This run uses the IHP SG13G2 PDK with a modified .lib file. The gates' delay, capacitance and power values were changed, so the results differ from those of the original IHP SG13G2. The other PDK files (.lef, .gds, wire RC) are unchanged.

## config.mk

```make
export PLATFORM = ihp-sg13g2
export DESIGN_NAME = uart_rx
export DESIGN_NICKNAME = d
export VERILOG_FILES = /design/src/rtl/uart_rx_pkg.sv /design/src/rtl/uart_rx_sync_2ff.sv /design/src/rtl/uart_rx.sv
export SDC_FILE = /design/constraint.sdc
export NUM_CORES = 1
export LEC_CHECK = 0
export ABC_AREA = 1
export ABC_CLOCK_PERIOD_IN_PS = 1000
export BUFFER_PORTS_ARGS = -buffer_cell sg13g2_buf_2
export CORE_MARGIN = 20
export CORE_UTILIZATION = 53
export DETAILED_ROUTE_END_ITERATION = 16
export LIB_FILES = /design/modified/sg13g2_stdcell_typ_1p20V_25C.lib
export PLACE_DENSITY = 0.86
export SLEW_MARGIN = 20
export SYNTH_ARGS = -nofsm -noshare
export SYNTH_HDL_FRONTEND = slang
export SYNTH_SLANG_ARGS = --single-unit
export TNS_END_PERCENT = 100
```

## constraint.sdc

```tcl
create_clock -name clk -period 1 [get_ports clk]
set_input_delay 0 -clock clk [delete_from_list [all_inputs] [get_ports clk]]
set_output_delay 0 -clock clk [all_outputs]
set_load 0.01 [all_outputs]
```

## src/rtl/uart_rx_pkg.sv

```systemverilog
// Shared definitions for the UART receive path: FSM state encoding,
// default line settings and the bit-period helper.
package uart_rx_pkg;

    typedef enum logic [1:0] {
        ST_IDLE  = 2'd0,
        ST_START = 2'd1,
        ST_DATA  = 2'd2,
        ST_STOP  = 2'd3
    } rx_state_e;

    localparam int unsigned DEF_CLK_FREQ_HZ = 32'd100_000_000;
    localparam int unsigned DEF_BAUD        = 32'd115_200;

    function automatic int unsigned clks_per_bit(input int unsigned clk_hz, input int unsigned baud);
        return clk_hz / baud;
    endfunction

endpackage

```

## src/rtl/uart_rx_sync_2ff.sv

```systemverilog
// Two-flop synchronizer for a single asynchronous level; the reset value
// is a parameter so an idle-high line does not look like a start bit.
module uart_rx_sync_2ff #(
    parameter logic RESET_VAL = 1'b1
) (
    input  logic clk,
    input  logic rst_n,
    input  logic d_i,
    output logic q_o
);

    logic meta_q;
    logic sync_q;

    // Synchronizer chain.
    always_ff @(posedge clk or negedge rst_n) begin
        if (!rst_n) begin
            meta_q <= RESET_VAL;
            sync_q <= RESET_VAL;
        end else begin
            meta_q <= d_i;
            sync_q <= meta_q;
        end
    end

    assign q_o = sync_q;

endmodule

```

## src/rtl/uart_rx.sv

```systemverilog
// UART receiver: start/data/stop framing with mid-bit sampling, single-entry
// output register on a valid/ready port, frame-error and overrun pulses.
module uart_rx
    import uart_rx_pkg::*;
#(
    parameter int unsigned CLK_FREQ_HZ = DEF_CLK_FREQ_HZ,
    parameter int unsigned BAUD        = DEF_BAUD,
    parameter int unsigned DATA_BITS   = 32'd8
) (
    input  logic                 clk,
    input  logic                 rst_n,
    input  logic                 rx_i,
    output logic [DATA_BITS-1:0] rx_data_o,
    output logic                 rx_valid_o,
    input  logic                 rx_ready_i,
    output logic                 frame_err_o,
    output logic                 overrun_err_o,
    output logic                 busy_o
);

    localparam int unsigned CLKS_PER_BIT = clks_per_bit(CLK_FREQ_HZ, BAUD);
    localparam int unsigned CNT_W        = $clog2(CLKS_PER_BIT);
    localparam int unsigned IDX_W        = $clog2(DATA_BITS);

    localparam logic [CNT_W-1:0] CNT_ZERO = {CNT_W{1'b0}};
    localparam logic [CNT_W-1:0] CNT_ONE  = CNT_W'(32'd1);
    localparam logic [CNT_W-1:0] CNT_HALF = CNT_W'(CLKS_PER_BIT / 32'd2 - 32'd1);
    localparam logic [CNT_W-1:0] CNT_LAST = CNT_W'(CLKS_PER_BIT - 32'd1);
    localparam logic [IDX_W-1:0] IDX_ZERO = {IDX_W{1'b0}};
    localparam logic [IDX_W-1:0] IDX_ONE  = IDX_W'(32'd1);
    localparam logic [IDX_W-1:0] IDX_LAST = IDX_W'(DATA_BITS - 32'd1);

    generate
        if (CLKS_PER_BIT < 32'd4) begin : g_bad_cpb
            $error("uart_rx: CLK_FREQ_HZ/BAUD must be at least 4");
        end
        if (DATA_BITS < 32'd5 || DATA_BITS > 32'd9) begin : g_bad_bits
            $error("uart_rx: DATA_BITS must be within 5..9");
        end
    endgenerate

    logic                 rx_s;
    logic                 frame_good_s;
    logic                 accept_s;

    rx_state_e            state_q,   state_d;
    logic [CNT_W-1:0]     cnt_q,     cnt_d;
    logic [IDX_W-1:0]     bit_idx_q, bit_idx_d;
    logic [DATA_BITS-1:0] shift_q,   shift_d;
    logic [DATA_BITS-1:0] data_q,    data_d;
    logic                 valid_q,   valid_d;
    logic                 ferr_q,    ferr_d;
    logic                 ovr_q,     ovr_d;
    logic                 busy_q,    busy_d;

    uart_rx_sync_2ff #(.RESET_VAL(1'b1)) u_sync (
        .clk   (clk),
        .rst_n (rst_n),
        .d_i   (rx_i),
        .q_o   (rx_s)
    );

    // Frame sequencing: baud counter, bit index and shift register.
    always_comb begin
        state_d      = state_q;
        cnt_d        = cnt_q;
        bit_idx_d    = bit_idx_q;
        shift_d      = shift_q;
        frame_good_s = 1'b0;
        ferr_d       = 1'b0;
        case (state_q)
            ST_IDLE: begin
                cnt_d = CNT_ZERO;
                if (!rx_s) begin
                    state_d = ST_START;
                end else begin
                    state_d = ST_IDLE;
                end
            end
            ST_START: begin
                if (cnt_q == CNT_HALF) begin
                    cnt_d     = CNT_ZERO;
                    bit_idx_d = IDX_ZERO;
                    // A start bit that is gone by mid-bit was a glitch.
                    if (!rx_s) begin
                        state_d = ST_DATA;
                    end else begin
                        state_d = ST_IDLE;
                    end
                end else begin
                    cnt_d = cnt_q + CNT_ONE;
                end
            end
            ST_DATA: begin
                if (cnt_q == CNT_LAST) begin
                    cnt_d            = CNT_ZERO;
                    shift_d[bit_idx_q] = rx_s;
                    if (bit_idx_q == IDX_LAST) begin
                        state_d = ST_STOP;
                    end else begin
                        bit_idx_d = bit_idx_q + IDX_ONE;
                    end
                end else begin
                    cnt_d = cnt_q + CNT_ONE;
                end
            end
            ST_STOP: begin
                if (cnt_q == CNT_LAST) begin
                    cnt_d   = CNT_ZERO;
                    state_d = ST_IDLE;
                    if (rx_s) begin
                        frame_good_s = 1'b1;
                    end else begin
                        ferr_d = 1'b1;
                    end
                end else begin
                    cnt_d = cnt_q + CNT_ONE;
                end
            end
            default: begin
                state_d = ST_IDLE;
                cnt_d   = CNT_ZERO;
            end
        endcase
    end

    // Output register: a completing frame may reuse the slot being handed off this cycle.
    always_comb begin
        accept_s = valid_q & rx_ready_i;
        data_d   = data_q;
        ovr_d    = 1'b0;
        if (accept_s) begin
            valid_d = 1'b0;
        end else begin
            valid_d = valid_q;
        end
        if (frame_good_s) begin
            if (!valid_q || accept_s) begin
                data_d  = shift_q;
                valid_d = 1'b1;
            end else begin
                ovr_d = 1'b1;
            end
        end else begin
            data_d = data_q;
        end
        busy_d = (state_d != ST_IDLE);
    end

    // State and output registers.
    always_ff @(posedge clk or negedge rst_n) begin
        if (!rst_n) begin
            state_q   <= ST_IDLE;
            cnt_q     <= CNT_ZERO;
            bit_idx_q <= IDX_ZERO;
            shift_q   <= {DATA_BITS{1'b0}};
            data_q    <= {DATA_BITS{1'b0}};
            valid_q   <= 1'b0;
            ferr_q    <= 1'b0;
            ovr_q     <= 1'b0;
            busy_q    <= 1'b0;
        end else begin
            state_q   <= state_d;
            cnt_q     <= cnt_d;
            bit_idx_q <= bit_idx_d;
            shift_q   <= shift_d;
            data_q    <= data_d;
            valid_q   <= valid_d;
            ferr_q    <= ferr_d;
            ovr_q     <= ovr_d;
            busy_q    <= busy_d;
        end
    end

    assign rx_data_o     = data_q;
    assign rx_valid_o    = valid_q;
    assign frame_err_o   = ferr_q;
    assign overrun_err_o = ovr_q;
    assign busy_o        = busy_q;

endmodule
```

## ihp-sg13g2_excerpts/config.mk

```make
# From ihp-sg13g2/config.mk (excerpt)
# The design's config.mk overrides what is set with ?=.
export DONT_USE_CELLS += \
sg13g2_lgcp_1 \
sg13g2_sighold \
sg13g2_slgcp_1 \
sg13g2_dfrbp_2
export IO_PLACER_V ?= Metal2
export IO_PLACER_H ?= Metal3
export MIN_ROUTING_LAYER    ?= Metal2
export MAX_ROUTING_LAYER    ?= Metal5
```

## ihp-sg13g2_excerpts/tech.lef

```lef
# From ihp-sg13g2/lef/sg13g2_tech.lef (excerpt)
LAYER Metal1
  TYPE ROUTING ;
  DIRECTION HORIZONTAL ;
  PITCH 0.42 ;
  WIDTH 0.16 ;
END Metal1
LAYER Metal2
  TYPE ROUTING ;
  DIRECTION VERTICAL ;
  PITCH 0.48 ;
  WIDTH 0.20 ;
END Metal2
LAYER Metal3
  TYPE ROUTING ;
  DIRECTION HORIZONTAL ;
  PITCH 0.42 ;
  WIDTH 0.20 ;
END Metal3
LAYER Metal4
  TYPE ROUTING ;
  DIRECTION VERTICAL ;
  PITCH 0.48 ;
  WIDTH 0.20 ;
END Metal4
LAYER Metal5
  TYPE ROUTING ;
  DIRECTION HORIZONTAL ;
  PITCH 0.42 ;
  WIDTH 0.20 ;
END Metal5
# From ihp-sg13g2/lef/sg13g2_stdcell.lef (excerpt)
SITE CoreSite
  CLASS CORE ;
  SIZE 0.48 BY 3.78 ;
END CoreSite
```

## ihp-sg13g2_excerpts/setRC.tcl

```tcl
# From ihp-sg13g2/setRC.tcl (excerpt)
# kohm/um and pF/um, for estimates until the routed wires are extracted.
set_layer_rc -layer Metal2 -resistance 2.53519E-03 -capacitance 1.69121E-04
set_layer_rc -layer Metal3 -resistance 1.54329E-03 -capacitance 1.82832E-04
set_layer_rc -layer Metal4 -resistance 6.31424E-04 -capacitance 1.66454E-04
set_layer_rc -layer Metal5 -resistance 6.84051E-04 -capacitance 8.57431E-05
set_wire_rc -signal -resistance 2.07259E-03 -capacitance 1.73072E-04
set_wire_rc -clock -resistance 2.48603E-03 -capacitance 1.44812E-04
```

## ihp-sg13g2_excerpts/modified/cells.lib

```liberty
/* modified .lib: these are not the original PDK's values */
/* An excerpt, not the whole library; the values are the modified ones that the flow read. It holds,
   for a selection of cell families, the type with the most instances after synthesis of the first
   run. Some cells of the worst setup path after layout of the first run are included. Delay tables
   are given for some arcs of that path, cut to the rows and columns near its slews and loads.
   Further tables are examples, with their first few index points only. Other cells, attributes and
   tables are omitted. */
/* /design/modified/sg13g2_stdcell_typ_1p20V_25C.lib (modified) */
library (sg13g2_stdcell_typ_1p20V_25C) {
  delay_model : table_lookup;
  capacitive_load_unit (1,pf);
  leakage_power_unit : "1pW";
  time_unit : "1ns";
  voltage_unit : "1V";
  input_threshold_pct_fall : 50;
  input_threshold_pct_rise : 50;
  nom_voltage : 1.2;
  output_threshold_pct_fall : 50;
  output_threshold_pct_rise : 50;
  slew_lower_threshold_pct_fall : 20;
  slew_lower_threshold_pct_rise : 20;
  slew_upper_threshold_pct_fall : 80;
  slew_upper_threshold_pct_rise : 80;
  power_lut_template (POWER_7x7ds1) {
    variable_1 : input_transition_time;
    variable_2 : total_output_net_capacitance;
  }
  lu_table_template (TIMING_DELAY_7x7ds1) {
    variable_1 : input_net_transition;
    variable_2 : total_output_net_capacitance;
  }
  power_lut_template (passive_POWER_7x1ds1) {
    variable_1 : input_transition_time;
  }
  cell (sg13g2_buf_1) {
    area : 7.2576;
    cell_leakage_power : 132.38;
    pin (X) {
      direction : "output";
      function : "A";
      max_capacitance : 0.3;
      timing () {
        related_pin : "A";
        timing_sense : positive_unate;
        timing_type : combinational;
        cell_rise (TIMING_DELAY_7x7ds1) {
          index_1 ("0.0186, 0.0966, 0.174");
          index_2 ("0.001, 0.0234");
          values ( \
            "0.0501979, 0.116468", \
            "0.083804, 0.15072", \
            "0.104826, 0.172487" \
          );
        }
      }
    }
    pin (A) {
      direction : "input";
      capacitance : 0.00314611;
      rise_capacitance : 0.00318689;
      fall_capacitance : 0.00310533;
    }
  }
  cell (sg13g2_dfrbpq_1) {
    area : 48.9888;
    cell_leakage_power : 377.782;
    pin (Q) {
      direction : "output";
      function : "IQ";
      max_capacitance : 0.3;
    }
    pin (CLK) {
      direction : "input";
      capacitance : 0.00288047;
      rise_capacitance : 0.00308812;
      fall_capacitance : 0.0026382;
      internal_power () {
        rise_power (passive_POWER_7x1ds1) {
          index_1 ("0.0186, 0.0966");
          values ( \
            "0.0141399, 0.0136454" \
          );
        }
      }
    }
    pin (D) {
      direction : "input";
      capacitance : 0.0014764;
      rise_capacitance : 0.00146591;
      fall_capacitance : 0.00148691;
    }
    pin (RESET_B) {
      direction : "input";
      capacitance : 0.00529013;
      rise_capacitance : 0.00530045;
      fall_capacitance : 0.00528152;
    }
    ff (IQ,IQN) {
      clear : "RESET_B'";
      clocked_on : "CLK";
      next_state : "D";
    }
  }
  cell (sg13g2_dfrbpq_2) {
    area : 50.8032;
    pin (Q) {
      direction : "output";
      function : "IQ";
      max_capacitance : 0.6;
      timing () {
        related_pin : "CLK";
        timing_sense : non_unate;
        timing_type : rising_edge;
        cell_rise (TIMING_DELAY_7x7ds1) {
          index_1 ("0.0186, 0.0966");
          index_2 ("0.001, 0.0468, 0.078");
          values ( \
            "0.187576, 0.267954, 0.31674", \
            "0.229631, 0.309999, 0.358748" \
          );
        }
      }
    }
    pin (CLK) {
      direction : "input";
      capacitance : 0.00289022;
      rise_capacitance : 0.00309823;
      fall_capacitance : 0.00264754;
    }
    pin (D) {
      direction : "input";
      capacitance : 0.00148021;
      rise_capacitance : 0.00146986;
      fall_capacitance : 0.00149057;
    }
    pin (RESET_B) {
      direction : "input";
      capacitance : 0.00533595;
      rise_capacitance : 0.00534672;
      fall_capacitance : 0.00532697;
    }
    ff (IQ,IQN) {
      clear : "RESET_B'";
      clocked_on : "CLK";
      next_state : "D";
    }
  }
  cell (sg13g2_inv_1) {
    area : 5.4432;
    cell_leakage_power : 76.2339;
    pin (Y) {
      direction : "output";
      function : "!(A)";
      max_capacitance : 0.3;
      internal_power () {
        related_pin : "A";
        rise_power (POWER_7x7ds1) {
          index_1 ("0.0186, 0.0966, 0.174");
          index_2 ("0.001, 0.0234, 0.039");
          values ( \
            "0.00191315, 0.00246019, 0.00245267", \
            "0.00191258, 0.00215567, 0.00225226", \
            "0.00214376, 0.00208549, 0.00214384" \
          );
        }
      }
    }
    pin (A) {
      direction : "input";
      capacitance : 0.00321154;
      rise_capacitance : 0.0032695;
      fall_capacitance : 0.0031536;
    }
  }
  cell (sg13g2_inv_4) {
    area : 10.8864;
    pin (Y) {
      direction : "output";
      function : "!(A)";
      max_capacitance : 1.2;
      timing () {
        related_pin : "A";
        timing_sense : negative_unate;
        timing_type : combinational;
        cell_rise (TIMING_DELAY_7x7ds1) {
          index_1 ("0.0186, 0.0966");
          index_2 ("0.001, 0.0936, 0.156");
          values ( \
            "0.0177126, 0.0894742, 0.135485", \
            "0.03293, 0.134433, 0.182225" \
          );
        }
      }
    }
    pin (A) {
      direction : "input";
      capacitance : 0.0125676;
      rise_capacitance : 0.012793;
      fall_capacitance : 0.0123422;
    }
  }
  cell (sg13g2_nand2_1) {
    area : 7.2576;
    cell_leakage_power : 69.8712;
    pin (Y) {
      direction : "output";
      function : "!(A*B)";
      max_capacitance : 0.3;
      internal_power () {
        related_pin : "B";
        rise_power (POWER_7x7ds1) {
          index_1 ("0.0186, 0.0966");
          index_2 ("0.001, 0.0234, 0.039");
          values ( \
            "0.00257032, 0.00276473, 0.00273221", \
            "0.00236931, 0.00258536, 0.0025922" \
          );
        }
      }
    }
    pin (A) {
      direction : "input";
      capacitance : 0.00297251;
      rise_capacitance : 0.00301547;
      fall_capacitance : 0.00292955;
    }
    pin (B) {
      direction : "input";
      capacitance : 0.00306746;
      rise_capacitance : 0.00318891;
      fall_capacitance : 0.00294601;
    }
  }
  cell (sg13g2_nand2_2) {
    area : 10.8864;
    pin (Y) {
      direction : "output";
      function : "!(A*B)";
      max_capacitance : 0.6;
      timing () {
        related_pin : "A";
        timing_sense : negative_unate;
        timing_type : combinational;
        cell_fall (TIMING_DELAY_7x7ds1) {
          index_1 ("0.0186, 0.0966, 0.174");
          index_2 ("0.001, 0.0468, 0.078, 0.1296");
          values ( \
            "0.0213744, 0.098935, 0.150138, 0.234773", \
            "0.0374714, 0.130811, 0.182637, 0.267402", \
            "0.0465537, 0.158499, 0.213504, 0.299511" \
          );
        }
      }
      timing () {
        related_pin : "B";
        timing_sense : negative_unate;
        timing_type : combinational;
        cell_rise (TIMING_DELAY_7x7ds1) {
          index_1 ("0.0966, 0.174");
          index_2 ("0.001, 0.0468");
          values ( \
            "0.037555, 0.102798", \
            "0.0471235, 0.129395" \
          );
        }
      }
    }
    pin (A) {
      direction : "input";
      capacitance : 0.00575937;
      rise_capacitance : 0.00585475;
      fall_capacitance : 0.005664;
    }
    pin (B) {
      direction : "input";
      capacitance : 0.00588452;
      rise_capacitance : 0.00613088;
      fall_capacitance : 0.00563817;
    }
  }
  cell (sg13g2_nor2_1) {
    area : 7.2576;
    cell_leakage_power : 63.8511;
    pin (Y) {
      direction : "output";
      function : "!(A+B)";
      max_capacitance : 0.3;
    }
    pin (A) {
      direction : "input";
      capacitance : 0.0040137;
      rise_capacitance : 0.00397608;
      fall_capacitance : 0.00405132;
    }
    pin (B) {
      direction : "input";
      capacitance : 0.00385316;
      rise_capacitance : 0.00395046;
      fall_capacitance : 0.00375585;
    }
  }
  cell (sg13g2_nor2_2) {
    area : 10.8864;
    pin (Y) {
      direction : "output";
      function : "!(A+B)";
      max_capacitance : 0.3;
      timing () {
        related_pin : "A";
        timing_sense : negative_unate;
        timing_type : combinational;
        cell_rise (TIMING_DELAY_7x7ds1) {
          index_1 ("0.0186, 0.0966");
          index_2 ("0.001, 0.0234, 0.039");
          values ( \
            "0.0484554, 0.13063, 0.186419", \
            "0.0771556, 0.168385, 0.225153" \
          );
        }
      }
    }
    pin (A) {
      direction : "input";
      capacitance : 0.00766038;
      rise_capacitance : 0.00760003;
      fall_capacitance : 0.00772073;
    }
    pin (B) {
      direction : "input";
      capacitance : 0.0073977;
      rise_capacitance : 0.00759148;
      fall_capacitance : 0.00720391;
    }
  }
  cell (sg13g2_o21ai_1) {
    area : 9.072;
    cell_leakage_power : 107.644;
    pin (Y) {
      direction : "output";
      function : "!((A1+A2)*B1)";
      max_capacitance : 0.3;
      timing () {
        related_pin : "A1";
        timing_sense : negative_unate;
        timing_type : combinational;
        cell_rise (TIMING_DELAY_7x7ds1) {
          index_1 ("0.0186, 0.0966, 0.174");
          index_2 ("0.001, 0.0234, 0.039");
          values ( \
            "0.0828835, 0.277297, 0.41042", \
            "0.118232, 0.31748, 0.450953", \
            "0.141216, 0.351869, 0.485831" \
          );
        }
      }
    }
    pin (A1) {
      direction : "input";
      capacitance : 0.00354013;
      rise_capacitance : 0.00363739;
      fall_capacitance : 0.00344287;
    }
    pin (A2) {
      direction : "input";
      capacitance : 0.00350763;
      rise_capacitance : 0.00370392;
      fall_capacitance : 0.00331134;
    }
    pin (B1) {
      direction : "input";
      capacitance : 0.00337011;
      rise_capacitance : 0.0034646;
      fall_capacitance : 0.00327562;
    }
  }
}
```

Results with the modified .lib:
-- Word level (Yosys, flattened, before mapping)
Index checks and enable logic that the tools add are counted.
- add/subtract/negate cells: 2
- magnitude comparators: 2
- eq/ne operators: 9
- mux-type cells: 28
- bitwise operators: 1
- reduce and logical (&&, ||, !) cells: 10
- operator list (kind ; count):
    $pmux 10 s3 ; 1
    $mux 10 ; 2
    $mux 1 ; 13
    $add 10x1->10 const B ; 1
    $eq 10x10->1 const B ; 1
    $eq 10x9->1 const B ; 1
    $mux 2 ; 5
    $mux 3 ; 3
    $bwmux 8 ; 1
    $pmux 2 s4 ; 1
    $ne 2x2->1 const B ; 3
    $pmux 3 s2 ; 1
    $eq 2x2->1 const B ; 2
    $lt 3x4->1 const B ; 1
    $reduce_and 2->1 ; 2
    $reduce_and 4->1 ; 1
    $reduce_bool 2->1 ; 2
    $add 3x1->3 const B ; 1
    $demux 1 s3 ; 1
    $eq 3x3->1 const B ; 1
    $ge 3x1->1 const B ; 1
    $eq 2x1->1 const B ; 1
    $logic_not 2->1 ; 1
    $reduce_or 2->1 ; 1
    other kinds (4) ; 4
- register bits: 37
- input bits: 4
- output and inout bits: 12
- word-level logic and storage cells: 63

-- Depth between registers and ports, before layout
Gate-level depths: netlist of the first run.
- depth after elaboration: 5
- depth in mapped cells: 10
- gate-level depth less buffers: 10

-- Modules after synthesis
A second synthesis of the first run with hierarchy kept.
- cells, all modules: 251
- area, all modules: 3432.8 sq um
- modules (own cells, without submodules) (module ; instances ; cells an instance ; area an instance (sq um) ; sequential area each (sq um)):
    uart_rx ; 1 ; 247 ; 3320.4 ; 1714.6
    uart_rx_sync_2ff ; 1 ; 4 ; 112.5 ; 98.0

-- Worst setup path after synthesis of the first run
OpenSTA, ideal clock, no wires.
- path kind: register to register
- from: register cnt_q[5]
- to: register data_q[0], in the netlist rx_data_o[0]
- setup time: 0.131 ns
- arrival time: 0.871 ns
- required time: 0.869 ns
- path slack: -0.002 ns
- stages on the path, launching flop included: 10
- path buffers: 0
- clock period less this slack: 1.002 ns
- cell sequence: dfrbpq_1 > nand2_2 > inv_4 > nand3_1 > nor2_2 > nand2_2 > inv_4 > nand2_2 > nand2_1 > nand2_1
- cells in the longest elaborated chain, start to end: 4
- RTL lines (what ; line ; source):
    start, declared ; uart_rx.sv:47 ; logic [CNT_W-1:0] cnt_q, cnt_d;
    start signal, assigned ; uart_rx.sv:164 ; cnt_q <= cnt_d;
    $eq 10x10->1 ; uart_rx.sv:108 ; if (cnt_q == CNT_LAST) begin
    $mux 1 ; uart_rx.sv:108 ;
    $mux 1 ; uart_rx.sv:71 ; case (state_q)
    $reduce_and 2->1 (no source line) ; - ;
    end signal, assigned ; uart_rx.sv:157 ; data_q <= {DATA_BITS{1'b0}};
    end signal, assigned ; uart_rx.sv:167 ; data_q <= data_d;
    end, declared ; uart_rx.sv:50 ; logic [DATA_BITS-1:0] data_q, data_d;
Every way passes these cells.
A chain may end at the register's enable or synchronous reset.

-- Worst setup path after layout of the first run
- from: register cnt_q[6]
- to: register data_q[5], in the netlist rx_data_o[5]
Same word-level chain as after synthesis.

-- Use of the excerpt's cells after synthesis of the first run
- instances and area (cell type ; count ; total area (sq um)):
    nand2_1 ; 80 ; 580.6
    inv_1 ; 51 ; 277.6
    dfrbpq_1 ; 37 ; 1812.6
    nor2_1 ; 8 ; 58.1
    nand2_2 ; 4 ; 43.5
    inv_4 ; 2 ; 21.8
    nor2_2 ; 2 ; 21.8
    o21ai_1 ; 1 ; 9.1
    buf_1 ; 1 ; 7.3
    other types (5) ; 57 ; 553.4
    total ; 243 ; 3385.7

-- Slew, load and delay along the final worst setup path of the first run
With extracted wires. A load is pins plus wire; the timer also models wire resistance, so a delay can differ from the table's value at that load.
- path kind: register to register
- clock arrival at the launching flip-flop: 0.2478 ns
- arc by arc (cell type ; arc ; edges ; input wire delay (ns) ; input slew (ns) ; fanout ; load (pF) ; arc delay (ns) ; arrival at the output (ns)):
    dfrbpq_2 ; CLK -> Q ; rise -> rise ; 0.0000 ; 0.0534 ; 2 ; 0.0120 ; 0.2256 ; 0.4734
    nand2_2 ; A -> Y ; rise -> fall ; 0.0001 ; 0.0428 ; 2 ; 0.0232 ; 0.0661 ; 0.5397
    inv_4 ; A -> Y ; fall -> rise ; 0.0003 ; 0.0626 ; 2 ; 0.0096 ; 0.0345 ; 0.5745
    nand3_1 ; C -> Y ; rise -> fall ; 0.0000 ; 0.0264 ; 2 ; 0.0117 ; 0.0960 ; 0.6705
    nor2_2 ; A -> Y ; fall -> rise ; 0.0001 ; 0.0935 ; 2 ; 0.0124 ; 0.1224 ; 0.7929
    nand2_2 ; A -> Y ; rise -> fall ; 0.0001 ; 0.0978 ; 2 ; 0.0174 ; 0.0711 ; 0.8642
    inv_4 ; A -> Y ; fall -> rise ; 0.0002 ; 0.0563 ; 8 ; 0.0358 ; 0.0572 ; 0.9215
    nand2_2 ; A -> Y ; rise -> fall ; 0.0004 ; 0.0516 ; 8 ; 0.0514 ; 0.1196 ; 1.0415
    nand2_2 ; B -> Y ; fall -> rise ; 0.0008 ; 0.1269 ; 1 ; 0.0085 ; 0.0531 ; 1.0953
    nand2_2 ; A -> Y ; rise -> fall ; 0.0001 ; 0.0379 ; 1 ; 0.0041 ; 0.0309 ; 1.1264
- arrival time: 1.1264 ns
- required time: 1.1151 ns
- path slack: -0.0113 ns

Results with the modified .lib:
==> impl_metrics.yaml, run 1 <==
cells_and_area:
  fillers: 299
  synthToLayoutAreaGrowth_pct: 17.8
  final_common_cell: "nand2_1"
  nets: 299
  fin_area_um2: 3990
  num_antenna_cells: 0
  mostFrequentLayoutCells: "67 x nand2_1, 49 x inv_1, 31 x nand3_1, 31 x buf_1, 30 x dfrbpq_1"
  drive_gt1_share_pct: 20.7
timing:
  tns_ns: -0.0277
  setup_ws_ns: -0.0113
  finalSetupViolCount: 5
  fin_skew_ns: 0.0148
  tightest_slew_ns: 0.266
  slew_headroom_pct: 89.4
  whs_ns: 0.00914
  fin_crit_ns: 1.01
  drv_fanout: 0
  grt_setup_unrepaired: "yes"
  fmax_mhz: 989
  hold_violations: 0
  post-route-period-util_pct: 101
  drv_slew: 0
global_routing:
  grt_max_degree: 9
  grt-ovfl-total: 0
  antenna_found_initial: 0
  grt_pass1_wl_um: 8860
  track_usage_pct: 5.52
  grt_pass1_vias: 1609
route:
  first_pass_iters: 4
  vias: 1662
  antenna_left: 0
  drt_iter0_drc: 115
  route.detailed.drc: 0
  routedWlPerCell_um: 18.4
  routed_wl_um: 5520
  via_per_inst: 5.54
cts:
  clk_latency_ns: 0.25
  clock_path_buffers: 2
  cts.htree.levels: 3
  root_buffer: "buf_4"
  cts_tree: "done"
  cts.sinks: 37
  cts_buffers: 9
  clkTransAtPathRegs_ns: 0.05
logic_synthesis:
  synth_compound_area_share_pct: 0.268
  ys_ff_latch: 37
  synth_top_area_share_pct: 53.5
  synthTopCellsByArea: "dfrbpq_1 54%, nand2_1 17%, nand3_1 8.3%"
  seq_area_frac_synth_pct: 53.5
  synth_cells: 243
  syn_area_um2: 3390
  synth_nets: 247
  synth_comb_area_leader: "simple AND/OR/NAND/NOR gates"
  synth_xor_xnor_area_share_pct: 0
  ys_types: 14
  synth.area.mux_share_pct: 0
  yosysWarningCount: 1
  yosysTopAreaCell: "dfrbpq_1"
  synth_area_per_cell_um2: 13.9
  synth_simple_gate_area_share_pct: 36.9
placed_design:
  place_area_um2: 3670
  hpwl_um: 4190
  io_buffer_count: 15
  place_congestion: 0.474
  dpl_worst_slack_ns: -0.0139
floorplanning:
  die_w_um: 120
  start_util_pct: 56.2
  die_h_um: 120
  io_pins: 16
  dieArea_um2: 14400
  num_rows: 20
  core-area_um2: 6020
  tap_cells: 0
critical_path:
  slowest_stage: "dfrbpq_2"
  crit_chain: "nand2_2 > inv_4 > nand3_1 > nor2_2 > nand2_2 > inv_4 > nand2_2 > nand2_2 > nand2_2"
  crit_fanout: 8
  worstPathArrival_ns: 1.13
  r2r-start: "cnt_q[6]"
  startpoint: "cnt_q[6]"
  critPathCaptureType: "register"
  startpoint_type: "register"
  worst_path_most_repeated_cell: "nand2_2"
  required_ns: 1.12
  path_class: "reg2reg"
  worst_path_largest_cell_delay_ns: 0.23
outcome:
  violations: "setup timing"
  status: "finished, violations left"
run:
  maxCapViolations: 0
power_and_ir_drop:
  peakVddDrop_mv: 13.6
  p_leak_uw: 0.166
  p_total_uw: 4410
  p_per_area_nw_per_um2: 1110
min_path:
  min_path_type: "in2async"
[flip-flops by register name (all words and copies together) (netlist names)]
signal         flops
cnt_q             10
rx_data_o          8
shift_q            8
bit_idx_q          3
state_q            2
busy_o             1
frame_err_o        1
overrun_err_o      1
rx_valid_o         1
u_sync.meta_q      1
u_sync.q_o         1
[worst max-delay path, delay by kind of cell, from the launching register on]
kind | cells | cell delay (ns)
DFF | 1 | 0.23
buffers and inverters | 2 | 0.09
and+or+nand+nor | 7 | 0.56
[logic make-up (layout without fill, tap and decap cells)]
logic type	count (synthesis)	in the layout
compound gates	1	1
buf+inv	55	112
flops	37	37
simple gates	150	150
[layer usage]
metal	GRT usage, %	up-vias	wire length (um)
Metal3	8.95	45	2410
Metal2	13.7	723	2870
Metal4	0	0	228
Metal1	-	894	-
Metal5	0	-	0
[synth_stat cells]
| master | number |
|---|---|
| buf_1 | 1 |
| dfrbpq_1 | 37 |
| inv_1 | 51 |
| inv_2 | 1 |
| inv_4 | 2 |
| nand2_1 | 80 |
| nand2_2 | 4 |
| nand2b_1 | 7 |
| nand3_1 | 31 |
| nand3b_1 | 3 |
| nand4_1 | 15 |
| nor2_1 | 8 |
| nor2_2 | 2 |
| o21ai_1 | 1 |
[final timing paths]
path,endpoint,slack (ns),cells past startpoint
max,rx_data_o[5],-0.01,9
min,cnt_q[0],0.009,1
max reg2reg,rx_data_o[5],-0.01,9
min reg2reg,u_sync.q_o,0.23,0
max in group asynchronous,cnt_q[2],0.63,2
min in group clk,overrun_err_o,0.08,4
[layout make-up]
class	count	area, um2	share of cell area [%]
sequential	37	1830	45.7
multi-input combinational	151	1320	33.2
timing repair buffer	42	345	8.64
inverter	54	314	7.87
clock buffer	16	181	4.55
[power by group]
part / internal, uW / total (uW) / switching [uW]
clock: 746 / 1110 / 366
sequential: 2750 / 2800 / 53.1
combinational: 228 / 493 / 265
total: 3720 / 4410 / 685
[what timing repair did]
action                                 CTS  global route
gates resized for setup                  1            26
hold buffers                             1             0
setup endpoints to repair               10            31
setup buffers                            0             6
endpoints found under the hold margin    1             0
pin swaps                                2            13
[stage by stage]
stage               util (%)  instances
floorplan                  -        243
global placement        60.8        277
detailed placement      60.8        277
CTS                     64.2        294
global route            66.2        300
finish                  66.2        300
No activity file was read; power rests on OpenSTA's default activity.
==> inputs of run 2 (changes only) <==
- CORE_UTILIZATION: 53 -> 49
- PLACE_DENSITY: 0.86 -> 0.81
- SETUP_SLACK_MARGIN: default -> 0.4
Results with the modified .lib:
==> impl_metrics.yaml, run 2 (same netlist as run 1, synthesis figures left out) <==
timing:
  grt_setup_unrepaired: "yes"
  fin_crit_ns: 1.03
  hold_violations: 0
  setup_ws_ns: -0.0261
  finalSetupViolCount: 6
  drv_fanout: 0
  whs_ns: 0.0209
  tightest_slew_ns: 0.254
  tns_ns: -0.0489
  slew_headroom_pct: 89.9
  drv_slew: 0
  post-route-period-util_pct: 103
  fmax_mhz: 975
  fin_skew_ns: 0.00653
cts:
  cts.sinks: 37
  clk_latency_ns: 0.24
  cts_tree: "done"
  cts.htree.levels: 3
  root_buffer: "buf_4"
  clock_path_buffers: 2
  cts_buffers: 9
  clkTransAtPathRegs_ns: 0.04
placed_design:
  io_buffer_count: 15
  hpwl_um: 3970
  dpl_worst_slack_ns: 0.00833
  place_congestion: 0.493
power_and_ir_drop:
  p_leak_uw: 0.189
  p_per_area_nw_per_um2: 1070
  peakVddDrop_mv: 10.6
route:
  antenna_left: 0
  routedWlPerCell_um: 18.5
  first_pass_iters: 4
  route.detailed.drc: 0
  routed_wl_um: 5790
  vias: 1639
  drt_iter0_drc: 120
  via_per_inst: 5.24
global_routing:
  track_usage_pct: 5.34
  grt_pass1_wl_um: 9210
  grt_pass1_vias: 1603
  grt_max_degree: 9
  antenna_found_initial: 0
  grt-ovfl-total: 0
floorplanning:
  die_h_um: 123
  start_util_pct: 51.7
  tap_cells: 0
  core-area_um2: 6550
  io_pins: 16
  dieArea_um2: 15200
  die_w_um: 123
  num_rows: 21
cells_and_area:
  mostFrequentLayoutCells: "49 x nand2_1, 38 x buf_1, 36 x inv_1"
  top_register: "cnt_q"
  drive_gt1_share_pct: 34.8
  synthToLayoutAreaGrowth_pct: 25.3
  num_antenna_cells: 0
  largest_register_ffs: 10
  post-route-util_pct: 64.8
  final_common_cell: "nand2_1"
  nets: 312
critical_path:
  worstPathArrival_ns: 1.14
  startpoint_type: "register"
  crit_fanout: 8
  critPathCaptureType: "register"
  required_ns: 1.12
  path_class: "reg2reg"
outcome:
  status: "finished, violations left"
  violations: "setup timing"
min_path:
  min_path_type: "in2async"
run:
  maxCapViolations: 0
-- run 2: critical path, stage by stage, from the launching register on --
cell      delay (ns)
dfrbpq_2        0.22
nand2_2         0.06
inv_4           0.03
nand3_1         0.11
nor2_2          0.12
nand2_2         0.08
inv_4           0.06
nand2_2         0.11
nand2_1         0.05
nand2_1         0.04
-- run 2: through the flow --
stage	area, um2	instances	power [uW]
detailed placement	3700	275	3260
global route	4240	313	4690
CTS	4030	301	4430
floorplan	3440	243	3100
global placement	3700	275	3250
finish	4240	313	4540
-- run 2: per-layer routing --
layer / share of wire (%) / wire [um] / GRT usage [%]
Metal3: 39 / 2270 / 7.82
Metal4: 4.3 / 248 / 0
Metal2: 56 / 3260 / 14.4
Metal5: 0.069 / 4 / 0
-- run 2: timing repair --
action	4_1_cts	5_1_grt
pin swaps	10	12
setup buffers	9	12
hold buffers	1	0
setup endpoints to repair	35	41
gates resized for setup	19	38
hold endpoints to repair	1	0
-- run 2: path summary, 6_finish.rpt --
kind | cells past startpoint | slack, ns | to | from
setup / recovery | 9 | -0.03 | rx_data_o[0] | cnt_q[0]
hold / removal | 1 | 0.02 | u_sync.meta_q | rst_n
setup reg to reg | 9 | -0.03 | rx_data_o[0] | cnt_q[0]
hold reg to reg | 0 | 0.23 | u_sync.q_o | u_sync.meta_q
max in group asynchronous | 2 | 0.65 | cnt_q[6] | rst_n
min in group clk | 4 | 0.07 | overrun_err_o | rx_ready_i
-- run 2: area by class of cell --
type	count	area (um2)
inverters	54	345
repair buffers	55	484
flip-flops and latches	37	1840
fillers	347	2310
clock buffers	16	181
multi-input cells	151	1390
-- run 2: power breakdown --
group,internal [uW],switching [uW],total (uW)
sequential,2760,52.2,2810
clock,745,362,1110
combinational,335,286,621
==> inputs of run 3 (changes only) <==
- CORE_UTILIZATION: 49 -> 39
- CTS_BUF_LIST: default -> sg13g2_buf_4
- PLACE_DENSITY: 0.81 -> 0.68
Results with the modified .lib:
==> impl_metrics.yaml, run 3 (same netlist as run 1, synthesis figures left out) <==
outcome:
  status: "finished, violations left"
  violations: "hold timing, setup timing"
critical_path:
  startpoint_type: "register"
  path_class: "reg2reg"
  required_ns: 1.12
  worstPathArrival_ns: 1.13
  crit_fanout: 6
  critPathCaptureType: "register"
floorplanning:
  core-area_um2: 8050
  start_util_pct: 42.0
  die_w_um: 133
  num_rows: 23
  die_h_um: 133
  io_pins: 16
  tap_cells: 0
  dieArea_um2: 17700
cells_and_area:
  finalNonFillerCells: 311
  num_antenna_cells: 0
  top_register: "cnt_q"
  mostFrequentLayoutCells: "57 x nand2_1, 42 x inv_1, 33 x buf_1"
  drive_gt1_share_pct: 30.9
  nets: 311
  fin_area_um2: 4180
  final_common_cell: "nand2_1"
  synthToLayoutAreaGrowth_pct: 23.4
  fillers: 499
  largest_register_ffs: 10
placed_design:
  dpl_worst_slack_ns: 0.0104
  place_congestion: 0.471
  io_buffer_count: 15
  place_area_um2: 3720
  hpwl_um: 4020
  placed_cells: 273
cts:
  clkTransAtPathRegs_ns: 0.04
  cts.htree.levels: 3
  root_buffer: "buf_4"
  clock_path_buffers: 2
  clk_latency_ns: 0.25
  cts-hold-fix-buffers: 1
  cts_buffers: 9
  cts_tree: "done"
  cts.sinks: 37
run:
  maxCapViolations: 0
route:
  drt_iter0_drc: 88
  route.detailed.drc: 0
  routed_wl_um: 5550
  metal2Wirelength_um: 2960
  dr_wl_metal3_um: 2510
  via_per_inst: 5.09
  vias: 1583
  antenna_left: 0
  wl_metal4_um: 81
  first_pass_iters: 4
  routedWlPerCell_um: 17.8
timing:
  finalSetupViolCount: 9
  tns_ns: -0.0626
  whs_ns: -0.00864
  fmax_mhz: 989
  fin_skew_ns: 0.00662
  fin_crit_ns: 1.01
  grt_setup_unrepaired: "yes"
  drv_slew: 0
  slew_headroom_pct: 92.2
  post-route-period-util_pct: 101
  hold_violations: 1
  setup_ws_ns: -0.0107
  drv_fanout: 0
  tightest_slew_ns: 0.195
global_routing:
  grt-ovfl-total: 0
  antenna_found_initial: 0
  grt_pass1_wl_um: 9060
  track_usage_pct: 4.59
  grt_max_degree: 9
  grt_pass1_vias: 1665
power_and_ir_drop:
  p_leak_uw: 0.298
  p_total_uw: 4340
  peakVddDrop_mv: 25.6
  p_per_area_nw_per_um2: 1040
min_path:
  min_path_type: "in2reg"
## run 3: cell count changes in the layout (fill, tap and decap cells not counted)
cell and change:
nand2_1 +8, nand2_2 -8, inv_1 +6, buf_1 -5
buf_2 -3, dfrbpq_1 +2, dfrbpq_2 -2, inv_2 +1
inv_4 -1
## run 3: timing repair
action                                  CTS  global route
pin swaps                                16             6
endpoints found under the setup margin   35            39
gates resized for setup                  21            20
hold endpoints to repair                  2             1
setup buffers                            16             6
## run 3: metrics by stage
| stage | hold slack, ns | util [%] |
|---|---|---|
| after CTS | -0.0238 | 50.6 |
| after global placement | 0.117 | 46.2 |
| after floorplan | 0.0563 | - |
| after detailed placement | 0.117 | 46.2 |
| after global routing | -0.0227 | 51.9 |
| final | -0.00864 | 51.9 |
## run 3: area by class of cell
cell class	count	area, um2	area share [%]
clock inverters	6	32.7	0.782
flip-flops and latches	37	1840	44.0
multi-input cells	151	1360	32.6
repair buffers	54	472	11.3
inverters	54	341	8.17
clock buffers	9	131	3.13
## run 3: routing by layer
metal   vias up  global-route usage, %  share of wire, %
Metal1      918                      -                 -
Metal2      647                   11.0                53
Metal3       18                   7.70                45
Metal4        0                      0               1.5
Metal5        -                      0                 0
## run 3: critical path: stages (launching register included)
cell      delay (ns)
dfrbpq_2        0.22
nand2_2         0.06
inv_4           0.04
nand3_1         0.13
nor2_2          0.14
nand2_2         0.07
inv_4           0.05
buf_8           0.08
nand3_1         0.06
nand2_2         0.03
## run 3: power by group
group          switching, uW  total [uW]  internal, uW
clock network            372         997           625
logic                    268         538           270
registers               46.0        2810          2760
## run 3: worst paths after layout
check | slack [ns] | cells after the start | from | endpoint
setup / recovery | -0.01 | 9 | cnt_q[0] | rx_data_o[0]
min in group asynchronous | 0.06 | 1 | rst_n | cnt_q[5]
hold / removal | -0.009 | 3 | rx_ready_i | rx_valid_o
setup reg to reg | -0.01 | 9 | cnt_q[0] | rx_data_o[0]
hold reg to reg | 0.22 | 0 | u_sync.meta_q | u_sync.q_o
max in group asynchronous | 0.58 | 3 | rst_n | rx_data_o[0]
